File: src/rtl/relu_pool2x2_if.sv
// rtl/relu_pool2x2_if.sv - handshake bundle between relu_pool2x2 and its producer/consumer
interface relu_pool2x2_if #(
  parameter int DW = 32
);
  logic          start;
  logic          in_valid;
  logic          in_ready;
  logic [DW-1:0] in_data;
  logic          out_valid;
  logic          out_ready;
  logic [DW-1:0] out_data;
  logic [7:0]    out_addr;
  logic          done;

  modport master (
    output start, in_valid, in_data, out_ready,
    input  in_ready, out_valid, out_data, out_addr, done
  );

  modport slave (
    input  start, in_valid, in_data, out_ready,
    output in_ready, out_valid, out_data, out_addr, done
  );
endinterface

File: src/rtl/relu_pool2x2.sv
// rtl/relu_pool2x2.sv - streaming ReLU followed by 2x2 max-pool over a raster-order feature map
module relu_pool2x2 #(
  parameter int DW   = 32,
  parameter int COLS = 10,
  parameter int ROWS = 10
) (
  input  logic          clk,
  input  logic          rst,
  relu_pool2x2_if.slave bus
);
  localparam logic [1:0] S_IDLE  = 2'd0;
  localparam logic [1:0] S_RUN   = 2'd1;
  localparam logic [1:0] S_FLUSH = 2'd2;

  localparam int HC  = COLS / 2;
  localparam int CW  = $clog2(COLS);
  localparam int RW  = $clog2(ROWS);
  localparam int LBW = (HC > 1) ? $clog2(HC) : 1;

  logic [1:0]    state;
  logic [CW-1:0] col;
  logic [RW-1:0] row;
  logic [DW-1:0] h;
  logic [DW-1:0] out_data_q;
  logic [7:0]    out_addr_q;
  logic          out_valid_q;
  logic          done_q;
  logic [DW-1:0] linebuf [HC];

  logic          in_xfer;
  logic          out_xfer;
  logic [DW-1:0] r;
  logic [LBW-1:0] lb_idx;
  logic [DW-1:0] lb_rd;
  logic          col_last;
  logic          row_last;
  logic [7:0]    pool_addr;
  logic          emit;

  function automatic logic [DW-1:0] umax(input logic [DW-1:0] a, input logic [DW-1:0] b);
    return (a > b) ? a : b;
  endfunction

  // Single output register: input may advance whenever that register is free or draining.
  assign bus.in_ready  = (state == S_RUN) && (!out_valid_q || bus.out_ready);
  assign bus.out_valid = out_valid_q;
  assign bus.out_data  = out_data_q;
  assign bus.out_addr  = out_addr_q;
  assign bus.done      = done_q;

  assign in_xfer   = bus.in_valid && bus.in_ready;
  assign out_xfer  = out_valid_q && bus.out_ready;
  assign r         = bus.in_data[DW-1] ? '0 : bus.in_data;
  assign lb_idx    = LBW'(col >> 1);
  assign lb_rd     = linebuf[lb_idx];
  assign col_last  = (col == CW'(COLS - 1));
  assign row_last  = (row == RW'(ROWS - 1));
  assign pool_addr = 8'(row >> 1) * 8'(HC) + 8'(col >> 1);
  assign emit      = in_xfer && row[0] && col[0];

  always_ff @(posedge clk or negedge rst) begin
    if (!rst) begin
      state       <= S_IDLE;
      col         <= '0;
      row         <= '0;
      h           <= '0;
      out_data_q  <= '0;
      out_addr_q  <= '0;
      out_valid_q <= 1'b0;
      done_q      <= 1'b0;
    end else begin
      done_q <= 1'b0;
      case (state)
        S_IDLE: begin
          if (bus.start) begin
            state <= S_RUN;
            col   <= '0;
            row   <= '0;
          end
        end
        S_RUN: begin
          if (in_xfer) begin
            if (col_last) begin
              col <= '0;
              if (row_last) begin
                row   <= '0;
                state <= S_FLUSH;
              end else begin
                row <= row + 1'b1;
              end
            end else begin
              col <= col + 1'b1;
            end
          end
        end
        S_FLUSH: begin
          if (out_xfer) begin
            state  <= S_IDLE;
            done_q <= 1'b1;
          end
        end
        default: state <= S_IDLE;
      endcase

      // Even columns open a window half: odd rows fold in the stored top-row max.
      if (in_xfer && !col[0]) begin
        h <= row[0] ? umax(lb_rd, r) : r;
      end

      if (emit) begin
        out_data_q  <= umax(h, r);
        out_addr_q  <= pool_addr;
        out_valid_q <= 1'b1;
      end else if (out_xfer) begin
        out_valid_q <= 1'b0;
      end
    end
  end

  always_ff @(posedge clk) begin
    if (in_xfer && !row[0] && col[0]) begin
      linebuf[lb_idx] <= umax(h, r);
    end
  end
endmodule

File: src/flat_wrapper.sv
// flat-port wrapper written by rule: the top's interface ports become plain ports
module relu_pool2x2_flat 
#(
  parameter int DW   = 32,
  parameter int COLS = 10,
  parameter int ROWS = 10
)
  (clk, rst, bus_start, bus_in_valid, bus_in_data, bus_out_ready, bus_in_ready, bus_out_valid, bus_out_data, bus_out_addr, bus_done);
  relu_pool2x2_if #(.DW(DW)) bus_i ();
  input  logic clk;
  input  logic rst;
  input wire logic [$bits(bus_i.start)-1:0] bus_start;
  input wire logic [$bits(bus_i.in_valid)-1:0] bus_in_valid;
  input wire logic [$bits(bus_i.in_data)-1:0] bus_in_data;
  input wire logic [$bits(bus_i.out_ready)-1:0] bus_out_ready;
  output wire logic [$bits(bus_i.in_ready)-1:0] bus_in_ready;
  output wire logic [$bits(bus_i.out_valid)-1:0] bus_out_valid;
  output wire logic [$bits(bus_i.out_data)-1:0] bus_out_data;
  output wire logic [$bits(bus_i.out_addr)-1:0] bus_out_addr;
  output wire logic [$bits(bus_i.done)-1:0] bus_done;
  assign bus_i.start = bus_start;
  assign bus_i.in_valid = bus_in_valid;
  assign bus_i.in_data = bus_in_data;
  assign bus_i.out_ready = bus_out_ready;
  assign bus_in_ready = bus_i.in_ready;
  assign bus_out_valid = bus_i.out_valid;
  assign bus_out_data = bus_i.out_data;
  assign bus_out_addr = bus_i.out_addr;
  assign bus_done = bus_i.done;
  relu_pool2x2 #(.DW(DW), .COLS(COLS), .ROWS(ROWS)) u_core (.clk(clk), .rst(rst), .bus(bus_i));
endmodule
File: config.mk
export PLATFORM = asap7
export DESIGN_NAME = relu_pool2x2_flat
export DESIGN_NICKNAME = d
export VERILOG_FILES = /design/src/rtl/relu_pool2x2_if.sv /design/src/rtl/relu_pool2x2.sv /design/src/flat_wrapper.sv
export SDC_FILE = /design/constraint.sdc
export NUM_CORES = 1
export LEC_CHECK = 0
export BUFFER_PORTS_ARGS = -buffer_cell BUFx2_ASAP7_75t_R
export CORE_MARGIN = 2
export CORE_UTILIZATION = 30
export CORNER = WC
export CTS_CLUSTER_SIZE = 20
export DETAILED_ROUTE_END_ITERATION = 8
export SETUP_SLACK_MARGIN = 40.0
export SYNTH_ARGS = -nofsm -noshare
export SYNTH_HDL_FRONTEND = slang
export SYNTH_SLANG_ARGS = --single-unit
File: constraint.sdc
# times in ps, capacitances in fF
create_clock -name clk -period 750 [get_ports clk]
set_input_delay 37.5 -clock clk [delete_from_list [all_inputs] [get_ports clk]]
set_output_delay 37.5 -clock clk [all_outputs]
set_load 1 [all_outputs]
**Yosys cells after proc, flatten, opt, wreduce, memory -nomap -nowiden**

Memory sizes are Yosys's and may differ from the RTL's.
Cells that the tools add are included.

- $add $sub $neg: 3
- $mul: 1
- Order comparisons: 2
- Eq/ne operators: 9
- Multiplexer cells: 24
- Reduce and logical (&&, ||, !) cells: 18

Operator list:

| kind | count |
|---|---|
| $mux 32 | 3 |
| $gt 32x32->1 | 2 |
| $mux 31 | 1 |
| $mux 4 | 6 |
| $pmux 4 s2 | 2 |
| $mux 2 | 5 |
| $add 4x1->4 const B | 2 |
| $add 8x3->8 | 1 |
| $eq 4x4->1 const B | 2 |
| $logic_and 1x1->1 | 8 |
| $ne 2x1->1 const B | 4 |
| $mul 3x3->6 const B | 1 |
| $mux 1 | 6 |
| $pmux 2 s3 | 1 |
| $reduce_and 5->1 | 1 |
| $reduce_and 4->1 | 1 |
| $reduce_bool 2->1 | 2 |
| $logic_not 1->1 | 3 |
| $reduce_and 3->1 | 1 |
| $eq 2x1->1 const B | 1 |
| $eq 2x2->1 const B | 1 |
| $logic_not 2->1 | 1 |
| $ne 2x2->1 const B | 1 |
| $logic_or 1x1->1 | 1 |

- Register bits: 84
- Memory bits (writable): 160
- Input bits: 37
- Output and inout port bits: 43
- Memories: 1

Memories:

| name | depth | width | read ports | clocked after Yosys merged registers in | write ports | line | RTL |
|---|---|---|---|---|---|---|---|
| u_core.linebuf | 5 | 32 | 1 | 0 | 1 | relu_pool2x2.sv:28 | `logic [DW-1:0] linebuf [HC];` |

**Logic depth before layout (Yosys ltp)**

Gate-level depths: netlist of run 1.

- Depth after elaboration: 8
- Mapped depth: 16

**Worst setup path before layout of run 1**

OpenSTA, ideal clock, no wires.

- Path type: reg-to-reg
- From: register u_core.col[2]
- To: register u_core.h[18]
- Setup time: 10.9 ps
- Data arrival time: 812.6 ps
- Data required time: 739.1 ps
- Setup slack: -73.5 ps
- Stages on the path, launching flop included: 14
- Period minus slack after synthesis: 823.5 ps
- Cells stage by stage: DFFASRHQNx1 INVx2 NAND2x1 BUFx2 OA211x2 AND2x2 OR5x1 OR4x1 OA31x2 OA31x2 BUFx6f OR4x1 OA211x2 BUFx3

- Cells in the longest elaborated chain, start to end: 4

RTL lines:

| what | line | RTL |
|---|---|---|
| from (decl) | relu_pool2x2.sv:21 | `logic [CW-1:0] col;` |
| from (signal assigned) | relu_pool2x2.sv:92 | `col <= col + 1'b1;` |
| $mem_v2 5x32 (*) | -- |  |
| $gt 32x32->1 | relu_pool2x2.sv:41 | `return (a > b) ? a : b;` |
| $mux 32 (*) | relu_pool2x2.sv:41 |  |
| $mux 32 (*) | relu_pool2x2.sv:107 | `h <= row[0] ? umax(lb_rd, r) : r;` |
| to (signal assigned) | relu_pool2x2.sv:107 |  |
| to (decl) | relu_pool2x2.sv:23 | `logic [DW-1:0] h;` |

Every way passes the cells marked *; elsewhere a longest branch is shown, timed or not.
A chain may end at the register's enable or synchronous reset.

**Worst setup path in the final report of run 1**

- From: register u_core.col[3]
- To: register u_core.h[6]

Same word-level chain as after synthesis.

==> metrics.txt, run 1 <==
Cell Chain, Critical Path BUFx3, NAND2x2, BUFx6f, BUFx6f, AO211x2, OA211x2, AND2x2, OR3x1, OR4x1, OA31x2, OA31x2, BUFx6f, OR4x1, OA211x2; DR DRC count 0; gr usage total 0.0654; total CTS buffers 16; placed cells 1994; P&R area growth vs syn 12.1%; M3 routed WL 2420 um; Initial Util 0.304; internal power 1.36 mW; M2 WL 2290 um; first-pass GRT wire length 7870 um; R2R setup slack -19 ps; share of layout cells above drive strength 1 0.410; die width 30.7 um; failing checks negative setup slack; final setup fails 31; Flop pwr share 0.291; slowest CP cell DFFASRHQNx1; 1st-iter DRT viols 266; Design Area, Final 241 um^2; clock power share 0.114; Clock Path Buffers 3; f_max 1300 MHz; fin crit period 769 ps; Static Leak 2520 nW; Post-Syn Instances 1613; antenna-violating nets left 0; Clock Sink Count 242; critical path class reg2reg; # rows 98; Worst R2R Start u_core.col[3]; max cap viols 0; Worst Reg-to-Reg Cells 14; # diodes 0; CP delay by family, top compound AO/OA/AOI/OAI gates; total area of sequential cells 77.7 um^2; mapped cell area 215 um^2; RR Endpoint u_core.h[6]; final hold viol count 0; mean post-synth cell area 0.133 um^2; NumNets Final 1822; via density per instance 7.42; Routability Congestion 0.547; hold crit path type in2async; Layout Cells excl Fill 2039; die area 945 um^2; ys async rst share 0.339; Crit path top cell by count BUFx6f; Combinational Power Share 0.594; slew margin rel. 0.312; WL M4 383 um; Routed wire per std cell 2.57 um; Worst-path clk slew 22 ps; Worst setup SP type flop; latest clock arrival within the worst-skew pair 121 ps; DP HPWL 3970 um; Bufs and invs on worst path 4; IO buf count 77; Crit path largest cell delay 87 ps; final setup TNS -433 ps; switching portion of total power 0.389; CTS H-tree depth 1; Most used DFF post-synth DFFHQNx1; Yosys reg bits 242; Req. time, crit path 855 ps; Worst EP arrival 874 ps; Initial DRT Pass Iterations 4; NetSw 0.871 mW; chip height 30.7 um; area of the multi-input gates 121 um^2; largest net degree at the start of global routing 47; status complete, but fails checks; post-synthesis sequential area ratio 0.362; CP Capture Type flop; CP Max Fanout 14; Via Count 15100; CTS tree built; Final WS setup -19.0 ps; Yosys warning count 1; Clock Tree Root BUFx8; Slew Limit Fails 0; Layout fillers 3236; core area 706 um^2; period utilization 1.03; RSZ-0062 raised after global routing yes; Peak supply drop 2.65 mV; Distinct cells, synth 47; placed cell areas 232 um^2; Ports 80; final WL 5240 um; Tightest Pin Transition 220 ps; Worst Skew 11.3 ps; vias in the first global route 13500; PwrDens 9300 nW/um^2; global route total overflow 0
## cells by family (layout without fill, tap and decap cells)
group | after synthesis | count (layout) | share of synthesized area
buffers and inverters | 240 | 338 | 0.0729
xor gates and xnor gates | 27 | 27 | 0.0202
AOI/OAI and AO/OA | 506 | 506 | 0.292
other | 2 | 84 | 0.000408
adders and majority gates | 14 | 14 | 0.00924
and+or+nand+nor | 582 | 582 | 0.243
DFF | 242 | 242 | 0.362
## cell usage after synthesis, types with 2 or more instances
cell type,instances,area share
OAI21x1,20,0.011
NOR3x1,2,0.0015
DFFASRHQNx1,82,0.14
BUFx2,140,0.048
AO32x1,7,0.0038
DFFHQNx1,160,0.22
OA221x2,5,0.0054
AOI22x1,2,0.0014
NOR2x1,74,0.030
MAJx2,12,0.0073
AOI21x1,209,0.11
NAND2x1,120,0.049
INVx1,80,0.016
AO31x2,18,0.020
AND5x1,2,0.0011
AND2x2,248,0.10
AND3x1,23,0.0094
INVx2,3,0.00082
OR4x1,27,0.013
AOI221x1,9,0.0086
AO221x1,8,0.0054
OA21x2,50,0.024
OR5x1,9,0.0049
XOR2x2,5,0.0037
OR3x1,31,0.013
AND4x1,6,0.0029
OAI22x1,5,0.0034
BUFx6f,4,0.0027
OA22x2,7,0.0048
AO211x2,19,0.021
FAx1,2,0.0019
OA222x2,6,0.0049
BUFx3,12,0.0049
OA31x2,2,0.0020
AO21x1,91,0.037
OA211x2,41,0.022
XNOR2x2,22,0.016
AO22x1,5,0.0031
OR2x2,37,0.015
## worst max path at each step
stage	from	to	slack, ps	cells past startpoint
after global placement	u_core.col[3]	u_core.h[7]	-28	12
after CTS	u_core.col[1]	u_core.h[13]	-15	13
final	u_core.col[3]	u_core.h[6]	-19	14
after floorplan	u_core.col[3]	u_core.h[18]	-54	13
after detailed placement	u_core.col[3]	u_core.h[13]	-34	12
after global routing	u_core.col[1]	u_core.h[2]	-35	13
## worst register-to-register path: stages, from the launching register on
cell         delay, ps
DFFASRHQNx1         87
BUFx3               42
NAND2x2             23
BUFx6f              47
BUFx6f              40
AO211x2             35
OA211x2             68
AND2x2              42
OR3x1               49
OR4x1               72
OA31x2              43
OA31x2              53
BUFx6f              40
OR4x1               59
OA211x2             54
## final cells by class
class / instances / share of cell area
inverter: 83 / 0.0156
tap: 246 / 0.0298
sequential: 242 / 0.323
timing repair buffer: 227 / 0.0831
clock inverter: 1 / 0.000182
clock buffer: 27 / 0.0285
multi-input combinational: 1129 / 0.504
tie: 84 / 0.0153
## placed cells by master, fill, tap and decap left out, types with 7 or more instances in the layout
cell and count:
AND2x2 245, AND3x1 23, AO211x2 19, AO21x1 90
AO221x1 8, AO31x2 18, AO32x1 7, AOI21x1 209
AOI221x1 9, BUFx16f 14, BUFx2 175, BUFx3 14
BUFx6f 35, DFFASRHQNx1 82, DFFHQNx1 160, INVx1 80
MAJx2 12, NAND2x1 119, NOR2x1 74, OA211x2 41
OA21x2 50, OA22x2 7, OAI21x1 20, OR2x2 37
OR3x1 31, OR4x1 27, OR5x1 9, TIEHIx1 82
XNOR2x2 22
## per-stage QoR
stage / power [mW] / utilization / hold slack, ps / setup WS (ps)
floorplan: 1.74 / - / 9.25 / -54.2
global placement: 1.96 / 0.328 / 66.5 / -28.5
detailed placement: 1.97 / 0.328 / 66.8 / -34.1
CTS: 2.24 / 0.341 / 1.06 / -15.3
global route: 2.32 / 0.341 / 1.08 / -35.3
finish: 2.24 / 0.341 / 1.16 / -19.0
## state kept, by name, indices dropped and copies added (netlist names)
| name | cells |
|---|---|
| u_core.col | 4 |
| u_core.bus.out_valid | 1 |
| u_core.bus.out_addr | 6 |
| u_core.row | 4 |
| u_core.bus.out_data | 32 |
| u_core.linebuf | 160 |
| u_core.bus.done | 1 |
| u_core.h | 32 |
| u_core.state | 2 |
## repair_timing
item	in CTS	in global routing
setup buffers	8	0
cloned	1	0
endpoints found under the setup margin	31	31
pin swaps	4	0
endpoints found under the hold margin	51	0
hold buffers	8	0
## power groups by stage
stage | clock, mW | sequential (mW) | combinational (mW)
after CTS | 0.259 | 0.652 | 1.33
after global routing | 0.268 | 0.661 | 1.39
final | 0.256 | 0.652 | 1.33
after global placement | 0 | 0.660 | 1.30
after detailed placement | 0 | 0.661 | 1.31
after floorplan | 0 | 0.643 | 1.09
## layer usage
layer	up-vias	part of all wire	global-route usage
M7	-	0	0
M4	83	0.073	0.0104
M5	0	0.029	0.0142
M3	732	0.46	0.126
M6	0	0	0
M1	5710	-	-
M2	8608	0.44	0.167
Note: power is estimated with default switching activity, not from simulation.
==> inputs of run 2 (changes only) <==
--- a/config.mk
+++ b/config.mk
@@ -6,6 +6,7 @@
 export NUM_CORES = 1
 export LEC_CHECK = 0
 export BUFFER_PORTS_ARGS = -buffer_cell BUFx2_ASAP7_75t_R
+export CORE_ASPECT_RATIO = 0.8
 export CORE_MARGIN = 2
 export CORE_UTILIZATION = 30
 export CORNER = WC
==> run 2 against run 1 <==
Compared with the run above:
- the run still ends with negative setup slack unresolved
- via count grew 3.0%
- final area shrank 0.16%
- die area grew 0.14%
- total power is essentially flat
- combinational power is essentially flat
- critical path depth shrank 1
- global-route usage grew 0.28 points
- first-iteration DRC count grew 14%
- clock power shrank 13%
- fmax shrank 1.3%
- highest routed layer unchanged
==> metrics.txt, run 2 (same netlist as run 1, synthesis figures left out) <==
antenna-violating nets left 0 (unchanged); CP Capture Type flop; status complete, but fails checks; most flop-heavy register u_core.linebuf; Worst R2R Start u_core.col[1]; Worst EP arrival 888 ps (+14 ps); CTS tree built; most common cell after layout, fill and taps aside AND2x2; largest net degree at the start of global routing 49 (+4.3%); fin crit period 779 ps (+10.4 ps); Worst Reg-to-Reg Cells 13 (-1); final setup TNS -773 ps (-340 ps); CTS H-tree depth 1 (unchanged); total area of sequential cells 77.7 um^2 (unchanged); Final WS setup -29.3 ps (-10.4 ps); Routed wire per std cell 2.74 um (+6.7%); NumNets Final 1833 (+0.60%); Static Leak 2530 nW (+0.19%); max cap viols 0 (unchanged); share of layout cells above drive strength 1 0.413 (+0.00304); hold crit path type in2reg; final hold viol count 0 (unchanged); DR DRC count 0 (unchanged); total CTS buffers 16 (unchanged); RSZ-0062 raised after global routing yes; chip height 27.9 um (-9.2%); Req. time, crit path 858 ps (+3 ps); # rows 87 (-11%); Cell Chain, Critical Path BUFx6f, BUFx12f, AND2x2, AO21x1, OA221x2, XNOR2x2, OR4x1, OR4x1, OA31x2, OA31x2, BUFx6f, OR4x1, OA211x2; period utilization 1.04 (+0.0138); Bufs and invs on worst path 3 (-1); Via Count 15600 (+3.0%); CP Max Fanout 17 (+3); Worst setup SP type flop; f_max 1280 MHz (-1.3%); Layout fillers 3223 (-0.40%); 1st-iter DRT viols 302 (+14%); Worst-path clk slew 22 ps (about the same); # diodes 0 (unchanged); Ports 80 (unchanged); Peak supply drop 2.45 mV (-7.7%); Worst Setup SP u_core.col[1]; Crit path largest cell delay 113 ps (+26 ps); gr usage total 0.0681 (+0.00277); hold_sp bus_start; slowest CP cell DFFASRHQNx1; global route total overflow 0 (unchanged); Initial Util 0.306 (+0.00246); DP HPWL 4160 um (+4.8%); Largest register FFs 160 (unchanged); CP delay by family, top compound AO/OA/AOI/OAI gates; slew margin rel. 0.227 (-0.0853); latest clock arrival within the worst-skew pair 125 ps (+4 ps); first-pass GRT wire length 8120 um (+3.1%); Clock Path Buffers 3 (unchanged); failing checks negative setup slack; post-layout util 0.343 (+0.00219); Clock Sink Count 242 (unchanged); worst hold path endpoint u_core.col[0]; Crit path top cell by count OR4x1; Slew Limit Fails 0 (unchanged); area of the multi-input gates 121 um^2 (about the same); final WL 5550 um (+5.8%); PwrDens 9310 nW/um^2 (+0.11%); critical path class reg2reg; final setup fails 31 (unchanged); Tightest Pin Transition 247 ps (+27.3 ps); via density per instance 7.71 (+3.8%); IO buf count 77 (unchanged); Clock Tree Root BUFx8; Hold Crit Depth 5; most frequent cells in the layout 245 x AND2x2, 209 x AOI21x1, 179 x BUFx2; Routability Congestion 0.576 (+5.3%); Worst Skew 12.2 ps (+0.963 ps); P&R area growth vs syn 11.9%; RR Endpoint u_core.h[14]; die width 33.9 um (+10%); Initial DRT Pass Iterations 4 (unchanged); core area 700 um^2 (-0.80%); R2R setup slack -29 ps (-10 ps); die area 946 um^2 (+0.14%); vias in the first global route 13500 (+0.044%)
run 2: layer usage:
metal,track usage,routed length (um),up-vias
M1,-,-,5733
M2,0.188,2570,8886
M3,0.120,2350,883
M4,0.0159,502,81
M5,0.00849,124,0
M6,0,0,0
M7,0,0,-
run 2: area by class of cell:
type	count	area share
Clock buffer	24	0.0220
Clock inverter	4	0.00237
Inverter	83	0.0157
Multi-Input combinational cell	1130	0.506
Sequential cell	242	0.324
Tap cell	218	0.0265
Tie cell	84	0.0153
Timing Repair Buffer	237	0.0890
run 2: what timing repair did:
action | in CTS | in global routing
hold buffers | 9 | 1
endpoints found under the hold margin | 39 | 1
pin swaps | 4 | 10
gates cloned | 4 | 1
setup endpoints to repair | 31 | 43
setup buffers | 14 | 2
run 2: worst max path at each step:
stage                               to  slack, ps  cells past startpoint
after global routing      u_core.h[21]        -44                     14
after floorplan           u_core.h[18]        -54                     13
after detailed placement   u_core.h[1]        -20                     13
after global placement     u_core.h[2]        -14                     13
final                     u_core.h[14]        -29                     13
after CTS                 u_core.h[18]        -21                     12
run 2: worst reg2reg max path, stage by stage (launching register included):
cell	delay [ps]
DFFASRHQNx1	113
BUFx6f	48
BUFx12f	33
AND2x2	35
AO21x1	39
OA221x2	63
XNOR2x2	47
OR4x1	62
OR4x1	69
OA31x2	42
OA31x2	63
BUFx6f	41
OR4x1	54
OA211x2	55
run 2: report_power, final:
part           leakage [nW]  switching (mW)  internal [mW]  total, mW
Clock                   116           0.109          0.114      0.223
Sequential              716          0.0926          0.560      0.653
Combinational          1700           0.690          0.670       1.36
Total                  2530           0.891           1.34       2.24
run 2: per-stage QoR:
step	hold slack [ps]	total power, mW	cell area [um^2]	setup slack (ps)	cells
finish	15.4	2.24	240	-29.3	2022
global route	11.2	2.32	240	-43.9	2022
global placement	66.2	1.97	230	-14.1	1963
detailed placement	66.9	1.98	230	-20.5	1963
CTS	0.550	2.23	239	-21.2	2018
floorplan	9.25	1.74	218	-54.2	1695
